==> config.mk <==
export PLATFORM = ihp-sg13g2
export DESIGN_NAME = cla_adder_nbit
export DESIGN_NICKNAME = d
export VERILOG_FILES = /design/src/rtl/cla_adder_nbit.sv
export SDC_FILE = /design/constraint.sdc
export NUM_CORES = 1
export LEC_CHECK = 0
export ABC_AREA = 0
export BUFFER_PORTS_ARGS = -buffer_cell sg13g2_buf_2
export CAP_MARGIN = 0
export CORE_AREA = 25 25 88 91
export CTS_BUF_LIST = sg13g2_buf_2
export DETAILED_ROUTE_END_ITERATION = 8
export DIE_AREA = 0 0 113 116
export GPL_TIMING_DRIVEN = 0
export PLACE_DENSITY = 0.46
export SKIP_CTS_REPAIR_TIMING = 1
export SLEW_MARGIN = 30
export SYNTH_ARGS = -nofsm -noshare
export SYNTH_HDL_FRONTEND = slang
export SYNTH_SLANG_ARGS = --single-unit
==> constraint.sdc <==
create_clock -name clk -period 0.8 [get_ports clk]
set_clock_uncertainty 0.1 [all_clocks]
set_input_delay 0.04 -clock clk [delete_from_list [all_inputs] [get_ports clk]]
set_output_delay 0.04 -clock clk [all_outputs]
set_load 0.02 [all_outputs]
==> src/rtl/cla_adder_nbit.sv <==
// Parameterised two-level carry-lookahead adder with a registered result.
// Bits are grouped in fours; a second lookahead level spans the groups.
module cla_adder_nbit #(
    parameter int unsigned WIDTH = 4
) (
    input  logic             clk,
    input  logic             rst,
    input  logic             in_valid,
    input  logic [WIDTH-1:0] a,
    input  logic [WIDTH-1:0] b,
    input  logic             cin,
    output logic [WIDTH-1:0] sum,
    output logic             cout,
    output logic             out_valid
);

    localparam int unsigned GROUP = 4;
    localparam int unsigned NGRP  = (WIDTH + GROUP - 1) / GROUP;
    localparam int unsigned PW    = NGRP * GROUP;
    localparam int unsigned LAW   = 8;

    // Carry into position n of a generate/propagate vector, flattened as a
    // sum of products (no rippling): OR over j<n of g[j]&p[j+1..n-1], plus c0&p[0..n-1].
    function automatic logic carry_la(input logic [LAW-1:0] gv,
                                      input logic [LAW-1:0] pv,
                                      input logic           c0,
                                      input int unsigned    n);
        logic c;
        logic t;
        c = 1'b0;
        for (int unsigned j = 0; j < LAW; j++) begin
            if (j < n) begin
                t = gv[j];
                for (int unsigned m = j + 1; m < LAW; m++) begin
                    if (m < n) t = t & pv[m];
                end
                c = c | t;
            end
        end
        t = c0;
        for (int unsigned m = 0; m < LAW; m++) begin
            if (m < n) t = t & pv[m];
        end
        return c | t;
    endfunction

    logic [PW-1:0]   g_pad;
    logic [PW-1:0]   p_pad;
    logic [NGRP-1:0] grp_g;
    logic [NGRP-1:0] grp_p;
    logic [NGRP:0]   grp_c;
    logic [PW:0]     c;
    logic [WIDTH-1:0] sum_c;
    logic            cout_c;

    // Bit g/p, group G/P, group carry-ins, then per-bit carries inside each group.
    always_comb begin
        g_pad = '0;
        p_pad = '0;
        grp_g = '0;
        grp_p = '0;
        grp_c = '0;
        c     = '0;

        g_pad[WIDTH-1:0] = a & b;
        p_pad[WIDTH-1:0] = a ^ b;

        for (int unsigned k = 0; k < NGRP; k++) begin
            grp_g[k] = carry_la(LAW'(g_pad[GROUP*k +: GROUP]),
                                LAW'(p_pad[GROUP*k +: GROUP]), 1'b0, GROUP);
            grp_p[k] = &p_pad[GROUP*k +: GROUP];
        end

        for (int unsigned k = 0; k <= NGRP; k++) begin
            grp_c[k] = carry_la(LAW'(grp_g), LAW'(grp_p), cin, k);
        end

        for (int unsigned k = 0; k < NGRP; k++) begin
            for (int unsigned i = 0; i < GROUP; i++) begin
                c[GROUP*k + i] = carry_la(LAW'(g_pad[GROUP*k +: GROUP]),
                                          LAW'(p_pad[GROUP*k +: GROUP]),
                                          grp_c[k], i);
            end
        end
        c[PW] = grp_c[NGRP];

        sum_c  = p_pad[WIDTH-1:0] ^ c[WIDTH-1:0];
        // Padding bits have g=p=0, so carries above WIDTH are always zero
        // and the OR reduces to the carry out of bit WIDTH-1.
        cout_c = |c[PW:WIDTH];
    end

    // Result register: reset wins, new result on in_valid, otherwise hold.
    always_ff @(posedge clk) begin
        if (rst) begin
            sum       <= '0;
            cout      <= 1'b0;
            out_valid <= 1'b0;
        end else begin
            out_valid <= in_valid;
            if (in_valid) begin
                sum  <= sum_c;
                cout <= cout_c;
            end
        end
    end

endmodule

==> summary.txt, run 1 <==
P&R area growth vs syn -> 37.8%
outcome -> finished clean
Max Freq -> 1340 MHz
fin nets -> 93
Final Setup Violations -> 0
Yosys cell types -> 18
gate count of the mapped netlist -> 51
DP HPWL -> 1.38 mm
CTS Buffer Depth -> 2
initial antenna violation count -> 0
Max-Cap Viols -> 0
top-count cell post-synth -> nor2_1
DRC Markers -> 0
top post-synthesis cells by area -> dfrbpq_1 (40%), xnor2_1 (12%), nor2_1 (8.0%)
largest net degree at the start of global routing -> 9
RSZ-0062 raised after global routing -> false
H-Tree Depth -> 1
Top FF cell, synth -> dfrbpq_1
fin. max-slew vios -> 0
gr ovfl total -> 0
Hold/Removal Path Class -> input pin to flip-flop
VDD IR max -> 0.00222 V
fin cells -> 79
number of vias per cell -> 4.68
Avg WL per Cell -> 20.3 µm
filler instances -> 299
antenna viol nets, final -> 0
routed via count -> 370
initial core utilization -> 18.2%
DP Cell Count -> 73
I/O pins -> 18
RD Place Congestion -> 0.483
CTS root buf -> buf_2
die width -> 113 µm
synth cell count leaders -> nor2_1 (8), a21oi_1 (6), dfrbpq_1 (6), xnor2_1 (6)
Slew HR -> 94.1%
mean area per synthesized cell -> 14.3 µm²
crit path max fanout -> 4
area of the core -> 0.00401 mm²
Clock Latency Late Sink -> 0.14 ns
# rows -> 17
Synth area leader -> dfrbpq_1
Pwr Density -> 727 mW/mm²
Leakage -> 189 nW
vias in the first global route -> 393
CTS buffer count -> 3
Tmin final -> 0.744 ns
max-fanout violation count -> 0
DRT iter0 DRCs -> 11
TritonCTS clock tree -> built
layout cell share with drive strength beyond 1 -> 26.6%
CP Class -> input pin to flip-flop
first-pass GRT wire length -> 2.34 mm
worst path required time -> 0.72 ns
Yosys top cell area share -> 40.3%
clk sinks -> 6
Worst-Margin Slew -> 0.148 ns
critical path arrival -> 0.67 ns
number of tapcells -> 0
Detailed Routing Iterations Pass 1 -> 2
Seq/Total Area, Yosys -> 40.3%
Ys Warns -> 1
Routed Wire Length -> 1.61 mm
Final Util -> 25.1%
Antenna Cells -> 0
flop and latch count out of synthesis -> 6
nature of the critical path startpoint -> input pin
crit share post-route -> 93.0%
Tot GR Track Use -> 1.75%
final hold vios -> 0
CP endpoint kind -> flip-flop
post-synthesis cell area -> 729 µm²
IO Port Bufs -> 16
clock slew at reported path FFs -> 0.04 ns
DIE AREA -> 0.0131 mm²
die height -> 116 µm
-- layout make-up --
cell class	instances	area [µm²]	share of cell area, %
sequential	6	294	29.2
inverter	3	16.3	1.62
buffer	1	7.26	0.722
clock buffer	3	27.2	2.71
tie	6	43.5	4.33
multi-input combinational	40	405	40.3
timing repair buffer	20	212	21.1
-- power by group --
group	switching [W]	internal [W]
Clock	0.0000631	0.0000735
Combinational	0.0000774	0.0000753
Sequential	0.00000641	0.000435
Total	0.000147	0.000584
-- sequential cells by signal, indices dropped and copies added (netlist names) --
| name | count |
|---|---|
| sum | 4 |
| cout | 1 |
| out_valid | 1 |
-- cell families after synthesis --
| group | synth area share, % |
|---|---|
| simple gates | 26.4 |
| compound gates | 15.2 |
| xor+xnor | 13.9 |
| flops | 40.3 |
| buf+inv | 3.23 |
| other cells | 0.995 |
-- critical path: stages --
cell	delay, ns
buf_2	0.08
a21oi_2	0.04
o21ai_1	0.15
a21oi_2	0.10
or4_1	0.21
nand4_1	0.04
-- per-stage QoR --
step	TNS (ns)	cell area, µm²	hold slack (ns)	total power (W)	setup slack, ns
floorplan	0	766	-0.00415	0.000529	0.0412
global placement	-0.210	911	0.0758	0.000586	-0.108
detailed placement	-0.226	918	0.0795	0.000589	-0.118
CTS	0	945	-0.0748	0.000728	0.0358
global route	0	1010	0.0271	0.000773	0.0170
finish	0	1010	0.0170	0.000731	0.0560
-- layer usage --
metal	share of wire [%]	routed length, µm	GRT usage, %	vias to the layer above
Metal1	-	-	-	225
Metal4	0	0	0	0
Metal5	0	0	0	-
Metal3	40	650	2.41	0
Metal2	59	955	4.82	145
-- placed cells by master (no fill, tap or decap) --
master         synthesis  layout
nor3_1                 1       1
or3_1                  1       1
nand2b_1               2       2
nand3_1                3       3
dlygate4sd3_1          0       1
buf_2                  0      17
nor2b_1                3       3
a21oi_2                2       2
a21oi_1                6       6
xor2_1                 1       1
buf_8                  0       2
o21ai_1                3       3
xnor2_1                6       6
or4_1                  1       1
dfrbpq_1               6       6
buf_1                  1       4
tiehi                  1       6
nor2_1                 8       8
nand4_1                1       1
nand2_1                2       2
inv_1                  3       3
-- path summary, 6_finish.rpt --
path	from	to	slack [ns]	cells past startpoint
max	a[0]	sum[3]$_SDFFE_PP0P_	0.06	6
min	in_valid	cout$_SDFFE_PP0P_	0.02	3
max reg2reg	sum[0]$_SDFFE_PP0P_	sum[0]$_SDFFE_PP0P_	0.20	3
min reg2reg	sum[2]$_SDFFE_PP0P_	sum[2]$_SDFFE_PP0P_	0.22	2
(Power assumes the default switching activity.)
==> run 2: changes to the inputs <==
--- a/config.mk
+++ b/config.mk
@@ -14,5 +14,5 @@
 export DIE_AREA = 0 0 113 116
 export GPL_TIMING_DRIVEN = 0
-export PLACE_DENSITY = 0.46
+export PLACE_DENSITY = 0.45
 export SKIP_CTS_REPAIR_TIMING = 1
 export SLEW_MARGIN = 30
==> constraint.sdc (replaced) <==
create_clock -name clk -period 0.9 [get_ports clk]
set_clock_uncertainty 0.1 [all_clocks]
set_input_delay 0.27 -clock clk [delete_from_list [all_inputs] [get_ports clk]]
set_output_delay 0.27 -clock clk [all_outputs]
set_load 0.02 [all_outputs]
==> summary.txt, run 2 (synthesis results as in run 1) <==
DP Worst Slack -> -0.254 ns (-0.136 ns)
Tmin final -> 0.976 ns
clk sinks -> 6 (unchanged)
crit share post-route -> 108%
first-pass GRT wire length -> 2.40 mm (+2.4%)
filler instances -> 291 (-2.7%)
Setup TNS Final -> -0.115 ns (-0.115 ns)
Antenna Cells -> 0 (unchanged)
Final Setup Violations -> 2 (+2)
CTS buffer count -> 3 (unchanged)
CTS root buf -> buf_2
DP Cell Count -> 73 (unchanged)
antenna viol nets, final -> 0 (unchanged)
RSZ-0062 raised after global routing -> true
Worst-Margin Slew -> 0.145 ns (-0.00285 ns)
most common cell after layout, fill and taps aside -> buf_2
Max stage delay cell, worst path -> or4_1
gr ovfl total -> 0 (unchanged)
Seq. cell area -> 294 µm² (unchanged)
crit-path leading delay family -> compound AO/OA/AOI/OAI gates
Max Freq -> 1020 MHz
max-fanout violation count -> 0 (unchanged)
initial antenna violation count -> 0 (unchanged)
Hold/Removal Path Class -> input pin to flip-flop
critical path arrival -> 0.90 ns (+0.23 ns)
slowest stage delay, CP -> 0.21 ns (about the same)
Clock Latency Late Sink -> 0.14 ns (about the same)
H-Tree Depth -> 1 (unchanged)
DRC Markers -> 0 (unchanged)
number of tapcells -> 0 (unchanged)
number of vias per cell -> 4.95 (+5.6%)
Avg WL per Cell -> 20.8 µm (+2.2%)
fin nets -> 91 (-2.2%)
Slew HR -> 94.2% (+0.11 points)
worst setup margin -> -0.0759 ns (-0.132 ns)
VDD IR max -> 0.000495 V (-78%)
largest reg by FF count -> sum
Detailed Routing Iterations Pass 1 -> 2 (unchanged)
Routed Wire Length -> 1.60 mm (-0.37%)
fin cells -> 77 (-2.5%)
P&R area growth vs syn -> 40.8%
failing checks -> negative setup slack
most used cell, CP -> a21oi_2
worst path required time -> 0.82 ns (+0.10 ns)
routed via count -> 381 (+3.0%)
initial core utilization -> 18.2% (unchanged)
CP Buf/Inv Count -> 1 (unchanged)
crit path max fanout -> 5 (+1)
CP Cell Sequence -> buf_16, a21oi_2, o21ai_1, a21oi_2, or4_1, nand4_1
CP Class -> input pin to flip-flop
area of the core -> 0.00401 mm² (unchanged)
final hold vios -> 0 (unchanged)
outcome -> finished with violations
DRT iter0 DRCs -> 25 (+14)
area of the multi-input gates -> 414 µm² (+2.2%)
layout cell share with drive strength beyond 1 -> 29.9% (+3.3 points)
vias in the first global route -> 385 (-2.0%)
DIE AREA -> 0.0131 mm² (unchanged)
Leakage -> 190 nW (+0.47%)
Max-Cap Viols -> 0 (unchanged)
TritonCTS clock tree -> built
clock slew at reported path FFs -> 0.04 ns (about the same)
most frequent cells in the layout -> buf_2 (16), nor2_1 (7), xnor2_1 (6), dfrbpq_1 (6), tiehi (6)
nature of the critical path startpoint -> input pin
CP endpoint kind -> flip-flop
largest net degree at the start of global routing -> 9 (unchanged)
max FFs per register -> 4 (unchanged)
fin. max-slew vios -> 0 (unchanged)
CTS Buffer Depth -> 2 (unchanged)
Pwr Density -> 638 mW/mm² (-12%)
die height -> 116 µm (unchanged)
DP HPWL -> 1.37 mm (-0.79%)
# rows -> 17 (unchanged)
I/O pins -> 18 (unchanged)
Tot GR Track Use -> 1.81% (+0.063 points)
RD Place Congestion -> 0.483 (unchanged)
IO Port Bufs -> 16 (unchanged)
die width -> 113 µm (unchanged)
biggest regs -> sum: 4 flops, cout: 1 flops, out_valid: 1 flops
-- run 2: cell types whose count changed in the layout (fill, tap and decap cells not counted), sizes merged --
cell         change
buf              -1
dlygate4sd3      -1
-- run 2: worst register-to-register path, stage by stage, from the launching register on --
cell and delay, ns:
dfrbpq_1 0.18, nor2b_1 0.10, a21oi_1 0.04, nor2_1 0.06
-- run 2: where the power goes --
part	switching (W)	internal, W
logic	0.0000701	0.0000715
registers	0.00000582	0.000387
clock network	0.0000558	0.0000653
total	0.000132	0.000523
-- run 2: final timing paths --
kind	depth (start not counted)	start	slack (ns)	end
min	2	rst	0.16	sum[0]$_SDFFE_PP0P_
min reg2reg	2	sum[2]$_SDFFE_PP0P_	0.23	sum[2]$_SDFFE_PP0P_
max reg2reg	3	sum[1]$_SDFFE_PP0P_	0.30	sum[1]$_SDFFE_PP0P_
max	6	b[0]	-0.08	sum[3]$_SDFFE_PP0P_
-- run 2: area by class of cell --
| class | count | share of cell area (%) |
|---|---|---|
| plain buffers | 1 | 0.707 |
| clock buffers | 3 | 2.65 |
| inverters | 3 | 1.59 |
| multi-input cells | 40 | 40.3 |
| flip-flops and latches | 6 | 28.6 |
| tie cells | 6 | 4.24 |
| repair buffers | 18 | 21.9 |
-- run 2: through the flow --
stage | instance area, µm² | hold WS, ns | total power, W | utilization (%)
after global placement | 911 | 0.214 | 0.000521 | 22.7
after CTS | 945 | 0.154 | 0.000646 | 23.6
after detailed placement | 918 | 0.214 | 0.000523 | 22.9
after floorplan | 766 | 0.226 | 0.000470 | -
after global routing | 1030 | 0.145 | 0.000699 | 25.6
final | 1030 | 0.157 | 0.000655 | 25.6
-- run 2: per-layer routing --
metal   wire [µm]  global-route usage [%]  vias to the layer above  part of all wire [%]
Metal3        656                    2.55                        0                    41
Metal4          0                       0                        0                     0
Metal5          0                       0                        -                     0
Metal2        944                    4.92                      160                    59
Metal1          -                       -                      221                     -
==> run 3: changes to the inputs <==
- PLACE_DENSITY: 0.45 -> not set
==> summary.txt, run 3 (synthesis results as in run 1) <==
outcome -> finished with violations
failing checks -> negative setup slack
Max-Cap Viols -> 0 (unchanged)
first-pass GRT wire length -> 2.61 mm (+8.7%)
CTS root buf -> buf_2
fin. max-slew vios -> 0 (unchanged)
Tmin final -> 0.989 ns (+0.0128 ns)
Final Util -> 25.6% (unchanged)
Max Freq -> 1010 MHz (-1.3%)
routed via count -> 388 (+1.8%)
clk sinks -> 6 (unchanged)
gr ovfl total -> 0 (unchanged)
initial antenna violation count -> 0 (unchanged)
Pwr Total -> 0.000661 W (+0.93%)
layout cell share with drive strength beyond 1 -> 29.9% (unchanged)
antenna viol nets, final -> 0 (unchanged)
vias in the first global route -> 422 (+9.6%)
Antenna Cells -> 0 (unchanged)
crit share post-route -> 110% (+1.4 points)
Pwr Density -> 644 mW/mm² (+0.93%)
crit path max fanout -> 5 (unchanged)
filler instances -> 296 (+1.7%)
Power Internal -> 0.000523 W (about the same)
DIE AREA -> 0.0131 mm² (unchanged)
# rows -> 17 (unchanged)
max FFs per register -> 4 (unchanged)
clock slew at reported path FFs -> 0.04 ns (about the same)
most common cell after layout, fill and taps aside -> buf_2
I/O pins -> 18 (unchanged)
worst setup margin -> -0.0888 ns (-0.0128 ns)
area of the core -> 0.00401 mm² (unchanged)
initial core utilization -> 18.2% (unchanged)
largest reg by FF count -> sum
VDD IR max -> 0.00159 V (+220%)
switching pwr -> 0.000138 W (+4.7%)
CP Class -> input pin to flip-flop
DRT iter0 DRCs -> 18 (-28%)
DP HPWL -> 1.51 mm (+9.9%)
reg-to-reg slack, setup -> 0.29 ns (about the same)
P&R area growth vs syn -> 40.8% (unchanged)
H-Tree Depth -> 1 (unchanged)
Seq. cell area -> 294 µm² (unchanged)
Comb pwr share -> 21.6% (about the same)
die height -> 116 µm (unchanged)
RD Place Congestion -> 0.487 (+0.83%)
number of tapcells -> 0 (unchanged)
Slew HR -> 94.4% (+0.17 points)
Routed Wire Length -> 1.69 mm (+5.3%)
CTS buffer count -> 3 (unchanged)
Tot GR Track Use -> 1.87% (+0.063 points)
TritonCTS clock tree -> built
final hold vios -> 0 (unchanged)
max-fanout violation count -> 0 (unchanged)
Worst-Margin Slew -> 0.141 ns (-0.00414 ns)
Sequential Power Share -> 59.4% (-0.5 points)
part of the power in the clock network -> 19.0% (+0.5 points)
DRC Markers -> 0 (unchanged)
DP Worst Slack -> -0.268 ns (-0.0144 ns)
IO Port Bufs -> 16 (unchanged)
number of vias per cell -> 5.04 (+1.8%)
fin nets -> 91 (unchanged)
largest net degree at the start of global routing -> 9 (unchanged)
critical path arrival -> 0.91 ns (about the same)
Final Setup Violations -> 2 (unchanged)
Detailed Routing Iterations Pass 1 -> 4 (+2)
die width -> 113 µm (unchanged)
Avg WL per Cell -> 21.9 µm (+5.3%)
worst path required time -> 0.82 ns (about the same)
RSZ-0062 raised after global routing -> true
Sw Share -> 20.9% (+0.76 points)
nature of the critical path startpoint -> input pin
area of the multi-input gates -> 414 µm² (unchanged)
Leakage -> 189 nW (-0.42%)
most frequent cells in the layout -> buf_2 (16), nor2_1 (7), xnor2_1 (6), dfrbpq_1 (6), tiehi (6)
Clock Latency Late Sink -> 0.14 ns (about the same)
Hold/Removal Path Class -> input pin to flip-flop
CP endpoint kind -> flip-flop
biggest regs -> sum: 4 flops, cout: 1 flops, out_valid: 1 flops
CTS Buffer Depth -> 2 (unchanged)
[run 3: cell counts in the layout (fill, tap and decap cells not counted)]
No cell type changed its count.
[run 3: final timing paths]
| check | from | endpoint | cells after the start |
|---|---|---|---|
| max | b[0] | sum[3]$_SDFFE_PP0P_ | 6 |
| min | rst | sum[1]$_SDFFE_PP0P_ | 2 |
| max reg2reg | sum[0]$_SDFFE_PP0P_ | sum[0]$_SDFFE_PP0P_ | 3 |
| min reg2reg | sum[2]$_SDFFE_PP0P_ | sum[2]$_SDFFE_PP0P_ | 2 |
[run 3: final cells by class]
cell class | instances | share of cell area (%)
Buffer | 1 | 0.707
Clock buffer | 3 | 2.65
Inverter | 3 | 1.59
Multi-Input combinational cell | 40 | 40.3
Sequential cell | 6 | 28.6
Tie cell | 6 | 4.24
Timing Repair Buffer | 18 | 21.9
[run 3: power by group through the flow]
stage / sequential, W / clock [W] / combinational, W
5_1_grt: 0.000394 / 0.000141 / 0.000161
3_3_place_gp: 0.000397 / 0 / 0.000123
3_5_place_dp: 0.000397 / 0 / 0.000128
6_report: 0.000393 / 0.000125 / 0.000143
4_1_cts: 0.000393 / 0.000129 / 0.000129
2_1_floorplan: 0.000408 / 0 / 0.0000621
[run 3: routing by layer]
metal	global-route usage (%)	vias to the layer above	wire length, µm
Metal1	-	224	-
Metal2	4.78	164	949
Metal3	2.88	0	735
Metal4	0	0	0
Metal5	0	-	0
[run 3: worst max-delay path, stage by stage]
cell and delay, ns:
buf_16 0.05, a21oi_2 0.06, o21ai_1 0.15, a21oi_2 0.11, or4_1 0.22, nand4_1 0.05
[run 3: per-stage QoR]
step	cell area, µm²	setup TNS, ns	cells	hold slack, ns
after detailed placement	918	-0.768	73	0.219
final	1030	-0.132	77	0.150
after CTS	945	-0.217	76	0.146
after floorplan	766	-0.147	56	0.226
after global placement	911	-0.615	72	0.214
after global routing	1030	-0.312	77	0.143
